===== src/rtl/tile_clk_rst_sequencer_if.sv =====
// ---------------------------------------------------------------------------
// tile_clk_rst_sequencer_if
// Purpose : bundles the control inputs and per-tile outputs of the tile
//           clock/reset/isolation sequencer into one interface.
// Signals : test_mode_i - force all tiles on (clock enabled, out of reset,
//                         not isolated)
//           cfg_en_i    - target on/off state per tile
//           iso_ack_i   - per-tile NoC drained/isolated acknowledge
//           tile_clk_en_o, tile_rst_no, iso_req_o - per-tile controls
//           tile_on_o   - per-tile "fully up" status
//           busy_o      - sequencer is servicing a tile
//           err_o       - per-tile sticky isolation timeout flag
// Modports: master - the sequencer (drives the tile controls)
//           slave  - the control side (drives cfg/ack/test_mode)
// ---------------------------------------------------------------------------
interface tile_clk_rst_sequencer_if #(
    parameter int NumTiles = 16
) ();
    logic                test_mode_i;
    logic [NumTiles-1:0] cfg_en_i;
    logic [NumTiles-1:0] iso_ack_i;
    logic [NumTiles-1:0] tile_clk_en_o;
    logic [NumTiles-1:0] tile_rst_no;
    logic [NumTiles-1:0] iso_req_o;
    logic [NumTiles-1:0] tile_on_o;
    logic                busy_o;
    logic [NumTiles-1:0] err_o;

    modport master (
        input  test_mode_i, cfg_en_i, iso_ack_i,
        output tile_clk_en_o, tile_rst_no, iso_req_o, tile_on_o, busy_o, err_o
    );

    modport slave (
        output test_mode_i, cfg_en_i, iso_ack_i,
        input  tile_clk_en_o, tile_rst_no, iso_req_o, tile_on_o, busy_o, err_o
    );
endinterface


===== src/rtl/tile_clk_rst_sequencer.sv =====
// ---------------------------------------------------------------------------
// tile_clk_rst_sequencer
// Purpose : one shared FSM that powers mesh tiles up and down one at a time.
//           Power-up  : clock enable -> RstHoldCycles -> reset/iso release.
//           Power-down: iso request -> ack -> reset assert -> RstHoldCycles
//                       -> clock gate.
//           Tiles are picked round-robin among those whose cfg_en_i differs
//           from tile_on_o.
// Ports   : clk_i, rst_i (async, active-high), bus (master modport of
//           tile_clk_rst_sequencer_if).
// Config  : TILE_SEQ_TIMEOUT_EN - when defined, ISO_WAIT gives up after
//           TimeoutCycles without ack, sets err_o[t] (sticky) and proceeds
//           as if acked. When undefined, ISO_WAIT waits forever, err_o=0.
// Note    : tile_on_o tracks tile_rst_no, so a tile stops reporting "on" as
//           soon as its reset is asserted during power-down.
// ---------------------------------------------------------------------------

// Invariant checker for the registered (pre test-mode override) tile controls.
module tile_clk_rst_sequencer_chk #(
    parameter int NumTiles      = 16,
    parameter int RstHoldCycles = 8
) (
    input logic                clk_i,
    input logic                rst_i,
    input logic [NumTiles-1:0] clk_en_q,
    input logic [NumTiles-1:0] rst_n_q,
    input logic [NumTiles-1:0] tile_on_q
);
    a_hold_min : assert property (@(posedge clk_i) RstHoldCycles >= 1);

    a_rst_needs_clk : assert property (@(posedge clk_i) disable iff (rst_i)
        ((rst_n_q & ~clk_en_q) == {NumTiles{1'b0}}));

    a_on_eq_rst : assert property (@(posedge clk_i) disable iff (rst_i)
        (tile_on_q == rst_n_q));
endmodule

module tile_clk_rst_sequencer #(
    parameter int NumTiles      = 16,
    parameter int RstHoldCycles = 8,
    parameter int TimeoutCycles = 1024
) (
    input logic                          clk_i,
    input logic                          rst_i,
    tile_clk_rst_sequencer_if.master     bus
);
    localparam int IdxW    = (NumTiles > 1) ? $clog2(NumTiles) : 1;
    localparam int CntMaxV = (RstHoldCycles > TimeoutCycles) ? RstHoldCycles : TimeoutCycles;
    localparam int CntW    = $clog2(CntMaxV + 1);
    localparam logic [CntW-1:0] HoldLast = CntW'(RstHoldCycles - 1);
`ifdef TILE_SEQ_TIMEOUT_EN
    localparam logic [CntW-1:0] TmoLast  = CntW'(TimeoutCycles - 1);
`endif

    typedef enum logic [1:0] {
        IDLE     = 2'd0,
        UP_HOLD  = 2'd1,
        ISO_WAIT = 2'd2,
        DN_HOLD  = 2'd3
    } state_e;

    state_e              state_q, state_d;
    logic [IdxW-1:0]     idx_q, idx_d;
    logic [IdxW-1:0]     ptr_q, ptr_d;
    logic [CntW-1:0]     cnt_q, cnt_d;
    logic [NumTiles-1:0] clk_en_q, clk_en_d;
    logic [NumTiles-1:0] rst_n_q, rst_n_d;
    logic [NumTiles-1:0] iso_req_q, iso_req_d;
    logic [NumTiles-1:0] tile_on_q, tile_on_d;
    logic                busy_q;

    logic [NumTiles-1:0] mis_s;
    logic                found_s;
    logic [IdxW-1:0]     sel_s;
    logic [IdxW-1:0]     sel_nxt_s;
    logic [IdxW-1:0]     cand_s;
    int                  cand_i;
    int                  nxt_i;
    logic                up_done_s;
    logic                dn_done_s;
    logic                ack_sel_s;
    logic                tmo_s;
    logic                iso_go_s;

    assign mis_s     = bus.cfg_en_i ^ tile_on_q;
    assign up_done_s = (state_q == UP_HOLD) && (cnt_q == HoldLast);
    assign dn_done_s = (state_q == DN_HOLD) && (cnt_q == HoldLast);
    assign ack_sel_s = bus.iso_ack_i[idx_q];
`ifdef TILE_SEQ_TIMEOUT_EN
    assign tmo_s     = (state_q == ISO_WAIT) && !ack_sel_s && (cnt_q == TmoLast);
`else
    assign tmo_s     = 1'b0;
`endif
    assign iso_go_s  = (state_q == ISO_WAIT) && (ack_sel_s || tmo_s);

    // Round-robin pick: scan from ptr downward in priority so the lowest offset wins.
    always_comb begin
        found_s   = 1'b0;
        sel_s     = {IdxW{1'b0}};
        cand_i    = 0;
        cand_s    = {IdxW{1'b0}};
        for (int i = NumTiles - 1; i >= 0; i--) begin
            cand_i  = int'(ptr_q) + i;
            cand_i  = (cand_i >= NumTiles) ? (cand_i - NumTiles) : cand_i;
            cand_s  = IdxW'(cand_i);
            sel_s   = mis_s[cand_s] ? cand_s : sel_s;
            found_s = found_s | mis_s[cand_s];
        end
        nxt_i     = int'(sel_s) + 1;
        sel_nxt_s = (nxt_i >= NumTiles) ? {IdxW{1'b0}} : IdxW'(nxt_i);
    end

    // Next-state, selected index, pointer and shared hold/timeout counter.
    always_comb begin
        state_d = state_q;
        idx_d   = idx_q;
        ptr_d   = ptr_q;
        cnt_d   = cnt_q;
        case (state_q)
            IDLE: begin
                if (found_s) begin
                    idx_d   = sel_s;
                    ptr_d   = sel_nxt_s;
                    cnt_d   = {CntW{1'b0}};
                    state_d = bus.cfg_en_i[sel_s] ? UP_HOLD : ISO_WAIT;
                end else begin
                    state_d = IDLE;
                end
            end
            UP_HOLD, DN_HOLD: begin
                if (cnt_q == HoldLast) begin
                    state_d = IDLE;
                end else begin
                    cnt_d = cnt_q + {{(CntW-1){1'b0}}, 1'b1};
                end
            end
            ISO_WAIT: begin
                if (iso_go_s) begin
                    state_d = DN_HOLD;
                    cnt_d   = {CntW{1'b0}};
                end else begin
`ifdef TILE_SEQ_TIMEOUT_EN
                    cnt_d = cnt_q + {{(CntW-1){1'b0}}, 1'b1};
`else
                    cnt_d = cnt_q;
`endif
                end
            end
            default: begin
                state_d = IDLE;
            end
        endcase
    end

    // Next values of the per-tile controls; only the selected tile ever changes.
    always_comb begin
        clk_en_d  = clk_en_q;
        rst_n_d   = rst_n_q;
        iso_req_d = iso_req_q;
        tile_on_d = tile_on_q;
        case (state_q)
            IDLE: begin
                if (found_s && bus.cfg_en_i[sel_s]) begin
                    clk_en_d[sel_s] = 1'b1;
                end else if (found_s) begin
                    iso_req_d[sel_s] = 1'b1;
                end else begin
                    clk_en_d = clk_en_q;
                end
            end
            UP_HOLD: begin
                if (up_done_s) begin
                    rst_n_d[idx_q]   = 1'b1;
                    tile_on_d[idx_q] = 1'b1;
                    iso_req_d[idx_q] = 1'b0;
                end else begin
                    rst_n_d = rst_n_q;
                end
            end
            ISO_WAIT: begin
                if (iso_go_s) begin
                    rst_n_d[idx_q]   = 1'b0;
                    tile_on_d[idx_q] = 1'b0;
                end else begin
                    rst_n_d = rst_n_q;
                end
            end
            DN_HOLD: begin
                if (dn_done_s) begin
                    clk_en_d[idx_q] = 1'b0;
                end else begin
                    clk_en_d = clk_en_q;
                end
            end
            default: begin
                clk_en_d = clk_en_q;
            end
        endcase
    end

    // State, counter and registered outputs.
    always_ff @(posedge clk_i or posedge rst_i) begin
        if (rst_i) begin
            state_q   <= IDLE;
            idx_q     <= {IdxW{1'b0}};
            ptr_q     <= {IdxW{1'b0}};
            cnt_q     <= {CntW{1'b0}};
            clk_en_q  <= {NumTiles{1'b0}};
            rst_n_q   <= {NumTiles{1'b0}};
            iso_req_q <= {NumTiles{1'b1}};
            tile_on_q <= {NumTiles{1'b0}};
            busy_q    <= 1'b0;
        end else begin
            state_q   <= state_d;
            idx_q     <= idx_d;
            ptr_q     <= ptr_d;
            cnt_q     <= cnt_d;
            clk_en_q  <= clk_en_d;
            rst_n_q   <= rst_n_d;
            iso_req_q <= iso_req_d;
            tile_on_q <= tile_on_d;
            busy_q    <= (state_d != IDLE);
        end
    end

`ifdef TILE_SEQ_TIMEOUT_EN
    logic [NumTiles-1:0] err_q;

    // Sticky timeout flags, cleared only by rst_i.
    always_ff @(posedge clk_i or posedge rst_i) begin
        if (rst_i) begin
            err_q <= {NumTiles{1'b0}};
        end else if (tmo_s) begin
            err_q[idx_q] <= 1'b1;
        end else begin
            err_q <= err_q;
        end
    end

    assign bus.err_o = err_q;
`else
    assign bus.err_o = {NumTiles{1'b0}};
`endif

    // Test mode overrides the tile controls combinationally.
    assign bus.tile_clk_en_o = bus.test_mode_i ? {NumTiles{1'b1}} : clk_en_q;
    assign bus.tile_rst_no   = bus.test_mode_i ? {NumTiles{1'b1}} : rst_n_q;
    assign bus.iso_req_o     = bus.test_mode_i ? {NumTiles{1'b0}} : iso_req_q;
    assign bus.tile_on_o     = tile_on_q;
    assign bus.busy_o        = busy_q;

    tile_clk_rst_sequencer_chk #(
        .NumTiles      (NumTiles),
        .RstHoldCycles (RstHoldCycles)
    ) u_chk (
        .clk_i     (clk_i),
        .rst_i     (rst_i),
        .clk_en_q  (clk_en_q),
        .rst_n_q   (rst_n_q),
        .tile_on_q (tile_on_q)
    );
endmodule


===== src/flat_wrapper.sv =====
// flat-port wrapper written by rule: the top's interface ports become plain ports
module tile_clk_rst_sequencer_flat 
#(
    parameter int NumTiles      = 16,
    parameter int RstHoldCycles = 8,
    parameter int TimeoutCycles = 1024
)
  (clk_i, rst_i, bus_test_mode_i, bus_cfg_en_i, bus_iso_ack_i, bus_tile_clk_en_o, bus_tile_rst_no, bus_iso_req_o, bus_tile_on_o, bus_busy_o, bus_err_o);
  tile_clk_rst_sequencer_if #(.NumTiles(NumTiles)) bus_i ();
  input logic clk_i;
  input logic rst_i;
  input wire logic [$bits(bus_i.test_mode_i)-1:0] bus_test_mode_i;
  input wire logic [$bits(bus_i.cfg_en_i)-1:0] bus_cfg_en_i;
  input wire logic [$bits(bus_i.iso_ack_i)-1:0] bus_iso_ack_i;
  output wire logic [$bits(bus_i.tile_clk_en_o)-1:0] bus_tile_clk_en_o;
  output wire logic [$bits(bus_i.tile_rst_no)-1:0] bus_tile_rst_no;
  output wire logic [$bits(bus_i.iso_req_o)-1:0] bus_iso_req_o;
  output wire logic [$bits(bus_i.tile_on_o)-1:0] bus_tile_on_o;
  output wire logic [$bits(bus_i.busy_o)-1:0] bus_busy_o;
  output wire logic [$bits(bus_i.err_o)-1:0] bus_err_o;
  assign bus_i.test_mode_i = bus_test_mode_i;
  assign bus_i.cfg_en_i = bus_cfg_en_i;
  assign bus_i.iso_ack_i = bus_iso_ack_i;
  assign bus_tile_clk_en_o = bus_i.tile_clk_en_o;
  assign bus_tile_rst_no = bus_i.tile_rst_no;
  assign bus_iso_req_o = bus_i.iso_req_o;
  assign bus_tile_on_o = bus_i.tile_on_o;
  assign bus_busy_o = bus_i.busy_o;
  assign bus_err_o = bus_i.err_o;
  tile_clk_rst_sequencer #(.NumTiles(NumTiles), .RstHoldCycles(RstHoldCycles), .TimeoutCycles(TimeoutCycles)) u_core (.clk_i(clk_i), .rst_i(rst_i), .bus(bus_i));
endmodule

===== config.mk =====
export PLATFORM = asap7
export DESIGN_NAME = tile_clk_rst_sequencer_flat
export DESIGN_NICKNAME = d
export VERILOG_FILES = /design/src/rtl/tile_clk_rst_sequencer_if.sv /design/src/rtl/tile_clk_rst_sequencer.sv /design/src/flat_wrapper.sv
export SDC_FILE = /design/constraint.sdc
export NUM_CORES = 1
export LEC_CHECK = 0
export BUFFER_PORTS_ARGS = -buffer_cell BUFx4_ASAP7_75t_R
export CAP_MARGIN = 40
export CORE_ASPECT_RATIO = 0.7
export CORE_MARGIN = 2.5
export CORE_UTILIZATION = 37
export CORNER = WC
export CTS_BUF_LIST = BUFx4_ASAP7_75t_R BUFx8_ASAP7_75t_R
export CTS_CLUSTER_DIAMETER = 25
export DETAILED_ROUTE_END_ITERATION = 8
export GPL_ROUTABILITY_DRIVEN = 1
export PLACE_DENSITY = 0.57
export SKIP_LAST_GASP = 1
export SLEW_MARGIN = 20
export SYNTH_ARGS = -nofsm -noshare
export SYNTH_HDL_FRONTEND = slang
export SYNTH_SLANG_ARGS = --single-unit

===== constraint.sdc =====
# times in ps, capacitances in fF
create_clock -name clk_i -period 2010 [get_ports clk_i]
set_input_delay 502.5 -clock clk_i [delete_from_list [all_inputs] [get_ports clk_i]]
set_output_delay 502.5 -clock clk_i [all_outputs]
set_load 2 [all_outputs]

==> results.yml, run 1 <==
status:
  status: "finished, final reports clean"
die:
  dieHeight_um: 19.6
  die_w_um: 25.9
  dieArea_um2: 508
  ioPinCount: 116
  start_util: 0.379
  rows: 53
  coreArea_um2: 298
sta:
  rsz0062_at_grt: "no"
  drv_slew: 0
  final-setup-viol-count: 0
  clock_skew_ps: 7.04
  relSlewSlack: 0.290
  post-route-min-period_ps: 1365
  period_share: 0.679
  worst_pin_slew_ps: 227
  setup_ws_ps: 645
  finalSetupTns_ps: 0
  timing.fmax_mhz: 733
  hold_violations: 0
pwr:
  vdd_ir_drop_max_uv: 265
  power_mw: 0.0581
  p_leak_nw: 1540
  power-per-cell-area_nw_per_um2: 458
clock_tree:
  cts_setup_buffers: 0
  cts.repair.resized: 0
  clkSinkCount: 70
  clk_latency_ps: 95
  h-tree-depth: 3
  clkTransAtPathRegs_ps: 32
  cts_tree: "done"
  hold_buffers: 0
  cts_root_buf: "BUFx4"
  cts_made_buffers: 9
  clock_path_buffers: 2
setup_path:
  cp_cell_sequence: "BUFx4 -> INVx2 -> BUFx2 -> NAND2x1 -> BUFx4"
  setup.worst_path.end_class: "output pin"
  arrival_ps: 862
  cpPeakStageDelay_ps: 128
  cp.required_ps: 1508
  slowest_stage: "BUFx2"
  timing.rr.start: "u_core.ptr_q[1]$_DFFE_PP0P_"
  crit_path_max_fanout: 22
  startpoint_type: "primary input"
  crit_type: "in -> out"
  crit_top_cell: "BUFx4"
  crit_start: "bus_test_mode_i"
cells_and_area:
  design_area_um2: 127
  fillers: 1559
  final_util: 0.426
  final_common_cell: "NAND2x1"
  layout.nets: 1088
  drive_above_1_share: 0.369
  diodes: 0
  mostFrequentLayoutCells: "NAND2x1, BUFx4, AND2x2, DFFASRHQNx1, TIEHIx1"
  syn2layout_area_growth_pct: 12.5
place:
  place_area_um2: 125
  routabilityCongestion: 0.597
  dp_hpwl_um: 2770
  port_buffers: 99
  dp_slack_ps: 579
logic_synthesis:
  ys_ff_latch: 70
  syn_area_um2: 113
  async_reset_ff_frac: 1.00
  post_synth_num_cell_types: 48
  syn_inst: 913
  ys.flop_type: "DFFASRHQNx1"
  yosysWarnings: 1
  syn_avg_cell_area_um2: 0.124
  ys_seq_area_frac: 0.235
worst_hold_path:
  hold_start: "u_core.cnt_q[2]$_DFFE_PP0P_"
  hp-class: "reg -> reg"
detailed_routing:
  drtAntennaViolNets: 0
  vias_per_cell: 8.19
  dr.pass1.iters: 4
  wl_um: 3460
  drc_errors: 0
  wl_m2_um: 1460
  num_vias: 9522
  wl_m4_um: 511
  m3_length_um: 1380
  drtIter0Drc: 336
  wl_per_cell_um: 2.98
global_route:
  grt_pass1_wl_um: 5070
  grt_max_degree: 48
  grt-ovfl-total: 0
  grt_pass1_vias: 8084
  gr-usage-all-layers: 0.0793
run:
  max-cap-violations: 0
sequential cells by signal (all words and copies together) (netlist names):
register / flops
u_core.bus.busy_o: 1
u_core.iso_req_q: 16
u_core.ptr_q: 4
u_core.state_q: 2
u_core.idx_q: 4
u_core.clk_en_q: 16
u_core.bus.tile_on_o: 11
u_core.cnt_q: 11
u_core.rst_n_q: 5
through the flow:
step,hold slack (ps),instances
global route,98.4,1163
detailed placement,92.6,1144
CTS,92.3,1159
global placement,92.6,1144
finish,92.5,1163
floorplan,88.3,997
logic make-up after synthesis:
logic type / Yosys count / synth area share
AO/OA/AOI/OAI: 280 / 0.324
XOR/XNOR: 34 / 0.0484
other: 2 / 0.000774
AND/OR/NAND/NOR: 395 / 0.317
buffers and inverters: 132 / 0.0758
flip-flops: 70 / 0.235
worst max-delay path: cells and delay by family:
family / cells / cell delay, ps
buffers and inverters: 4 / 306
AND/OR/NAND/NOR: 1 / 43
power breakdown:
part | switching, mW | internal [mW] | leakage (nW) | total [mW]
sequential | 0 | 0.0188 | 138 | 0.0189
combinational | 0.00995 | 0.00745 | 1370 | 0.0188
clock | 0.0116 | 0.00884 | 23.7 | 0.0204
total | 0.0215 | 0.0351 | 1540 | 0.0581
final timing paths:
kind | endpoint | slack [ps] | cells after the start
worst max-delay path | bus_tile_rst_no[7] | 645 | 5
worst min-delay path | u_core.cnt_q[2]$_DFFE_PP0P_ | 92 | 1
worst max register to register | u_core.iso_req_q[4]$_DFFE_PP1P_ | 850 | 16
worst min register to register | u_core.cnt_q[2]$_DFFE_PP0P_ | 92 | 1
max in group asynchronous | u_core.rst_n_q[7]$_DFFE_PP0P_ | 1328 | 5
min in group asynchronous | u_core.clk_en_q[8]$_DFFE_PP0P_ | 455 | 2
layout make-up:
class	instances	area [µm²]	share of cell area
clock buffer	11	1.20	0.00941
timing repair buffer	113	11.5	0.0909
tap	106	3.09	0.0243
tie	86	3.76	0.0296
inverter	64	2.87	0.0226
multi-input combinational	709	77.8	0.612
clock inverter	4	0.277	0.00218
sequential	70	26.5	0.209
routing by layer:
| metal | global-route usage | share of wire | up-vias |
|---|---|---|---|
| M6 | 0 | 0 | 0 |
| M5 | 0.0160 | 0.033 | 0 |
| M1 | - | - | 3411 |
| M3 | 0.128 | 0.40 | 778 |
| M2 | 0.210 | 0.42 | 5253 |
| M4 | 0.0355 | 0.15 | 80 |
| M7 | 0 | 0 | - |
cells in the mapped netlist, types with 8 or more instances:
master / count / area, µm²
NAND2x1: 119 / 10.4
AND2x2: 94 / 8.22
DFFASRHQNx1: 70 / 26.5
INVx1: 63 / 2.76
AO21x1: 57 / 4.99
BUFx2: 56 / 4.08
AND3x1: 47 / 4.11
AOI21x1: 47 / 5.48
NOR2x1: 45 / 3.94
OA21x2: 42 / 4.29
OR3x1: 41 / 3.59
AO31x2: 32 / 7.46
XNOR2x2: 31 / 4.97
OAI21x1: 21 / 2.45
OA211x2: 19 / 2.22
OR4x1: 17 / 1.74
OA33x2: 12 / 1.75
AND4x1: 10 / 1.02
AO22x1: 10 / 1.31
AOI22x1: 8 / 1.17
(Power assumes the default switching activity.)
==> run 2: changes to the inputs <==
Settings changed: ABC_AREA from default to 1, PLACE_DENSITY 0.57 to 0.59.
Clock period 2010 ps to 1200 ps, I/O delays scaled along.
==> run 2 against run 1 <==
Net effect: setup slack got worse by 610 ps; via count increased by 8.6%; sequential share of layout area decreased by 2.2 points; cell count increased by 21%; critical path depth increased by 18; hold slack improved by 7.6 ps; flip-flop and latch count unchanged; synthesized cell count increased by 24%; final area increased by 12%; register-to-register slack got worse by 810 ps; clock skew decreased by 2.7 ps; wire length increased by 2.2%.
==> results.yml, run 2 <==
clock_tree:
  cts.repair.resized: 0
  cts_tree: "done"
  cts_setup_buffers: 0
  cts_made_buffers: 9
  clk_latency_ps: 79
  cts_root_buf: "BUFx8"
  clkTransAtPathRegs_ps: 23
  clock_path_buffers: 2
  clkSinkCount: 70
  hold_buffers: 0
  h-tree-depth: 3
logic_synthesis:
  yosys.area.top_type: "DFFASRHQNx1"
  synth_top_area_share: 0.211
  ys_seq_area_frac: 0.211
  yosysMostFrequentCell: "NAND2x1"
  syn_avg_cell_area_um2: 0.111
  ys_ff_latch: 70
  ys_top_cells_by_count: "NAND2x1, OAI21x1, INVx1"
  synthTopCellsByArea: "DFFASRHQNx1, OAI21x1, NAND2x1"
  async_reset_ff_frac: 1.00
  syn_inst: 1133
  yosysWarnings: 1
  post_synth_num_cell_types: 37
  ys.flop_type: "DFFASRHQNx1"
  syn_area_um2: 126
die:
  die_w_um: 27.0
  dieArea_um2: 552
  rows: 56
  start_util: 0.378
  ioPinCount: 116
  dieHeight_um: 20.4
  coreArea_um2: 332
sta:
  drv_slew: 0
  rsz0062_at_grt: "no"
  finalSetupTns_ps: 0
  clock_skew_ps: 4.35
  period_share: 0.970
  hold_violations: 0
  relSlewSlack: 0.240
  hold_ws_ps: 100
  timing.fmax_mhz: 859
  final-setup-viol-count: 0
  worst_pin_slew_ps: 243
  post-route-min-period_ps: 1164
place:
  port_buffers: 99
  routabilityCongestion: 0.632
  dp_hpwl_um: 2920
  dp_cells: 1388
global_route:
  grt-ovfl-total: 0
  grt_pass1_vias: 9129
  grt_max_degree: 41
  gr-usage-all-layers: 0.0766
  grt_pass1_wl_um: 5320
cells_and_area:
  multi_input_area_um2: 86.1
  fillers: 1799
  fin_cells: 1404
  final_util: 0.427
  register_area_um2: 26.5
  largestRegisters: "u_core.clk_en_q: 16 flops, u_core.iso_req_q: 16 flops"
  syn2layout_area_growth_pct: 12.9
  layout.nets: 1322
  diodes: 0
  final_common_cell: "NAND2x1"
  drive_above_1_share: 0.199
  mostFrequentLayoutCells: "NAND2x1, OAI21x1, INVx1, AO21x1, BUFx4"
detailed_routing:
  wl_per_cell_um: 2.52
  vias_per_cell: 7.37
  drtAntennaViolNets: 0
  dr.pass1.iters: 4
  drc_errors: 0
  num_vias: 10300
  wl_um: 3540
  drtIter0Drc: 151
setup_path:
  rrSetupSlack_ps: 36
  arrival_ps: 1211
  r2r_end: "u_core.clk_en_q[12]$_DFFE_PP0P_"
  timing.rr.start: "u_core.ptr_q[0]$_DFFE_PP0P_"
  startpoint_type: "flop"
  reg2regPathDepth: 23
  crit_path_max_fanout: 38
  cp.required_ps: 1247
  crit_type: "reg -> reg"
  setup.worst_path.end_class: "flop"
worst_hold_path:
  whs_path_depth: 1
  hold_start: "u_core.cnt_q[1]$_DFFE_PP0P_"
  min_to: "u_core.cnt_q[1]$_DFFE_PP0P_"
  hp-class: "reg -> reg"
run:
  max-cap-violations: 0
status:
  status: "finished, final reports clean"
-- run 2: changes by cell type after synthesis, moves of 31 or more --
| cell | change |
|---|---|
| AO31x2 | -32 |
| AND3x1 | -31 |
| INVx1 | +97 |
| NOR2x1 | +54 |
| NAND2x1 | +57 |
| OAI21x1 | +145 |
| AO21x1 | +51 |
| AND2x2 | -48 |
| OR3x1 | -32 |
| AOI21x1 | +49 |
-- run 2: worst max-delay path by stage --
stage	slack, ps	to	startpoint	depth (start not counted)
final	36	u_core.clk_en_q[12]$_DFFE_PP0P_	u_core.ptr_q[0]$_DFFE_PP0P_	23
after global placement	10	u_core.iso_req_q[9]$_DFFE_PP1P_	bus_cfg_en_i[6]	25
after CTS	59	u_core.clk_en_q[12]$_DFFE_PP0P_	u_core.ptr_q[0]$_DFFE_PP0P_	23
after floorplan	99	u_core.iso_req_q[9]$_DFFE_PP1P_	bus_cfg_en_i[6]	25
after global routing	6	u_core.clk_en_q[11]$_DFFE_PP0P_	u_core.ptr_q[0]$_DFFE_PP0P_	23
after detailed placement	11	u_core.iso_req_q[8]$_DFFE_PP1P_	bus_cfg_en_i[6]	25
-- run 2: cells by family (layout without fill, tap and decap cells) --
family,Yosys count,in the layout,synth area share
and+or+nand+nor,404,404,0.307
xor gates and xnor gates,26,26,0.0332
DFF,70,70,0.211
AOI/OAI and AO/OA,396,396,0.344
buffers and inverters,235,310,0.104
other,2,86,0.000696
-- run 2: area by class of cell --
class	count	area share
Clock buffer	12	0.0143
Clock inverter	4	0.00175
Inverter	169	0.0543
Multi-Input combinational cell	826	0.607
Sequential cell	70	0.187
Tap cell	112	0.0230
Tie cell	86	0.0265
Timing Repair Buffer	125	0.0866
-- run 2: worst max-delay path, cell delays in order (launching register included) --
cell and delay (ps):
DFFASRHQNx1 144, BUFx5 106, OAI21x1 123, INVx3 64, AOI21x1 40, OAI21x1 32, NAND2x1 57, NOR2x1 47
INVx1 24, AOI21x1 17, OAI21x1 22, AOI21x1 20, AOI21x1 22, OAI21x1 18, AOI21x1 20, OAI21x1 67
NAND3x1 46, AOI21x1 25, OAI21x1 34, NAND2x2 24, OAI21x1 40, BUFx2 71, NAND3x1 27, NAND2x1 25
-- run 2: through the flow --
stage                     area, µm²  worst slack, ps
after global routing            142             5.89
after detailed placement        140             10.7
final                           142             35.7
after CTS                       142             58.9
after global placement          139             10.2
after floorplan                 129             98.6
-- run 2: layer usage --
layer | wire (µm) | GRT usage | vias up
M1 | - | - | 3878
M2 | 1520 | 0.194 | 5781
M3 | 1570 | 0.141 | 586
M4 | 330 | 0.0211 | 96
M5 | 115 | 0.0163 | 0
M6 | 0 | 0 | 0
M7 | 0 | 0 | -
Power of run 2 is not shown: default switching activity piles up to over one toggle a cycle in this logic, so the estimate is an artifact.
==> run 3: changes to the inputs <==
Settings changed: CTS_BUF_LIST BUFx4_ASAP7_75t_R BUFx8_ASAP7_75t_R to BUFx2_ASAP7_75t_R BUFx4_ASAP7_75t_R BUFx8_ASAP7_75t_R, HOLD_SLACK_MARGIN from default to 8.0.
==> run 3 against run 2 <==
Net effect: count of clock-buffer cells in the layout is the same; final area hardly changed; sequential share of layout area hardly changed; cell count stayed put; flip-flop and latch count unchanged; maximum frequency unchanged; clock skew about the same; core utilization about the same; hold slack did not move; critical path depth did not move; die area is the same; largest cell class unchanged.
==> results.yml, run 3 (same netlist as run 2, synthesis figures left out) <==
status:
  status: "finished, final reports clean"
sta:
  final-setup-viol-count: 0
  rsz0062_at_grt: "no"
  hold_ws_ps: 100
  worst_pin_slew_ps: 243
  relSlewSlack: 0.240
  timing.fmax_mhz: 859
  clock_skew_ps: 4.34
  period_share: 0.970
  post-route-min-period_ps: 1164
  finalSetupTns_ps: 0
  drv_slew: 0
  hold_violations: 0
clock_tree:
  cts_made_buffers: 9
  cts_tree: "done"
  cts_setup_buffers: 0
  cts.repair.resized: 0
  clk_latency_ps: 79
  clkSinkCount: 70
  clock_path_buffers: 2
  cts_root_buf: "BUFx8"
  clkTransAtPathRegs_ps: 23
  hold_buffers: 0
  h-tree-depth: 3
die:
  ioPinCount: 116
  dieArea_um2: 552
  die_w_um: 27.0
  dieHeight_um: 20.4
  coreArea_um2: 332
  start_util: 0.378
  rows: 56
global_route:
  gr-usage-all-layers: 0.0766
  grt_pass1_wl_um: 5320
  grt_pass1_vias: 9129
  grt_max_degree: 41
  grt-ovfl-total: 0
cells_and_area:
  mostFrequentLayoutCells: "NAND2x1, OAI21x1, INVx1, AO21x1"
  largestRegisters: "u_core.clk_en_q: 16 flops, u_core.iso_req_q: 16 flops"
  final_util: 0.427
  syn2layout_area_growth_pct: 12.9
  final_common_cell: "NAND2x1"
  layout.nets: 1322
  drive_above_1_share: 0.199
  diodes: 0
setup_path:
  crit_path_max_fanout: 38
  arrival_ps: 1211
  cp.required_ps: 1247
  startpoint_type: "flop"
  setup.worst_path.end_class: "flop"
  crit_type: "reg -> reg"
detailed_routing:
  drtAntennaViolNets: 0
  vias_per_cell: 7.37
  wl_m4_um: 330
  dr.pass1.iters: 4
  wl_per_cell_um: 2.52
  wl_m2_um: 1520
  drtIter0Drc: 151
  num_vias: 10300
  drc_errors: 0
  wl_um: 3540
  m3_length_um: 1570
place:
  port_buffers: 99
  routabilityCongestion: 0.632
  dp_hpwl_um: 2920
run:
  max-cap-violations: 0
worst_hold_path:
  hp-class: "reg -> reg"
run 3: changes by cell type in the layout (fill, tap and decap cells not counted):
cell   change
BUFx2      +1
BUFx4      -1
run 3: stage by stage:
step	cells	setup slack [ps]	instance area (µm²)
floorplan	1217	98.6	129
global placement	1386	10.2	139
detailed placement	1388	10.7	140
CTS	1404	58.9	142
global route	1404	5.89	142
finish	1404	35.7	142
run 3: worst max-delay path, stage by stage (launching register included):
cell and delay (ps):
DFFASRHQNx1 144, BUFx5 106, OAI21x1 123, INVx3 64, AOI21x1 40, OAI21x1 32, NAND2x1 57, NOR2x1 47
INVx1 24, AOI21x1 17, OAI21x1 22, AOI21x1 20, AOI21x1 22, OAI21x1 18, AOI21x1 20, OAI21x1 67
NAND3x1 46, AOI21x1 25, OAI21x1 34, NAND2x2 24, OAI21x1 40, BUFx2 71, NAND3x1 27, NAND2x1 25
run 3: area by class of cell:
type | instances | area [µm²]
clock buffers | 12 | 2.00
clock inverters | 4 | 0.248
fillers | 1800 | 190
inverters | 169 | 7.70
multi-input cells | 826 | 86.1
flip-flops and latches | 70 | 26.5
well taps | 112 | 3.27
tie cells | 86 | 3.76
repair buffers | 125 | 12.3
run 3: path summary, 6_finish.rpt:
path | startpoint | end | slack (ps) | cells after the start
max | u_core.ptr_q[0]$_DFFE_PP0P_ | u_core.clk_en_q[12]$_DFFE_PP0P_ | 36 | 23
min | u_core.cnt_q[1]$_DFFE_PP0P_ | u_core.cnt_q[1]$_DFFE_PP0P_ | 100 | 1
max reg2reg | u_core.ptr_q[0]$_DFFE_PP0P_ | u_core.clk_en_q[12]$_DFFE_PP0P_ | 36 | 23
min reg2reg | u_core.cnt_q[1]$_DFFE_PP0P_ | u_core.cnt_q[1]$_DFFE_PP0P_ | 100 | 1
max in group asynchronous | rst_i | u_core.iso_req_q[3]$_DFFE_PP1P_ | 673 | 3
min in group asynchronous | rst_i | u_core.cnt_q[6]$_DFFE_PP0P_ | 281 | 2
run 3: metal layers:
metal,track usage,share of wire
M7,0,0
M6,0,0
M5,0.0163,0.033
M4,0.0211,0.093
M3,0.141,0.44
M2,0.194,0.43
Power of run 3 is left out for the same reason.
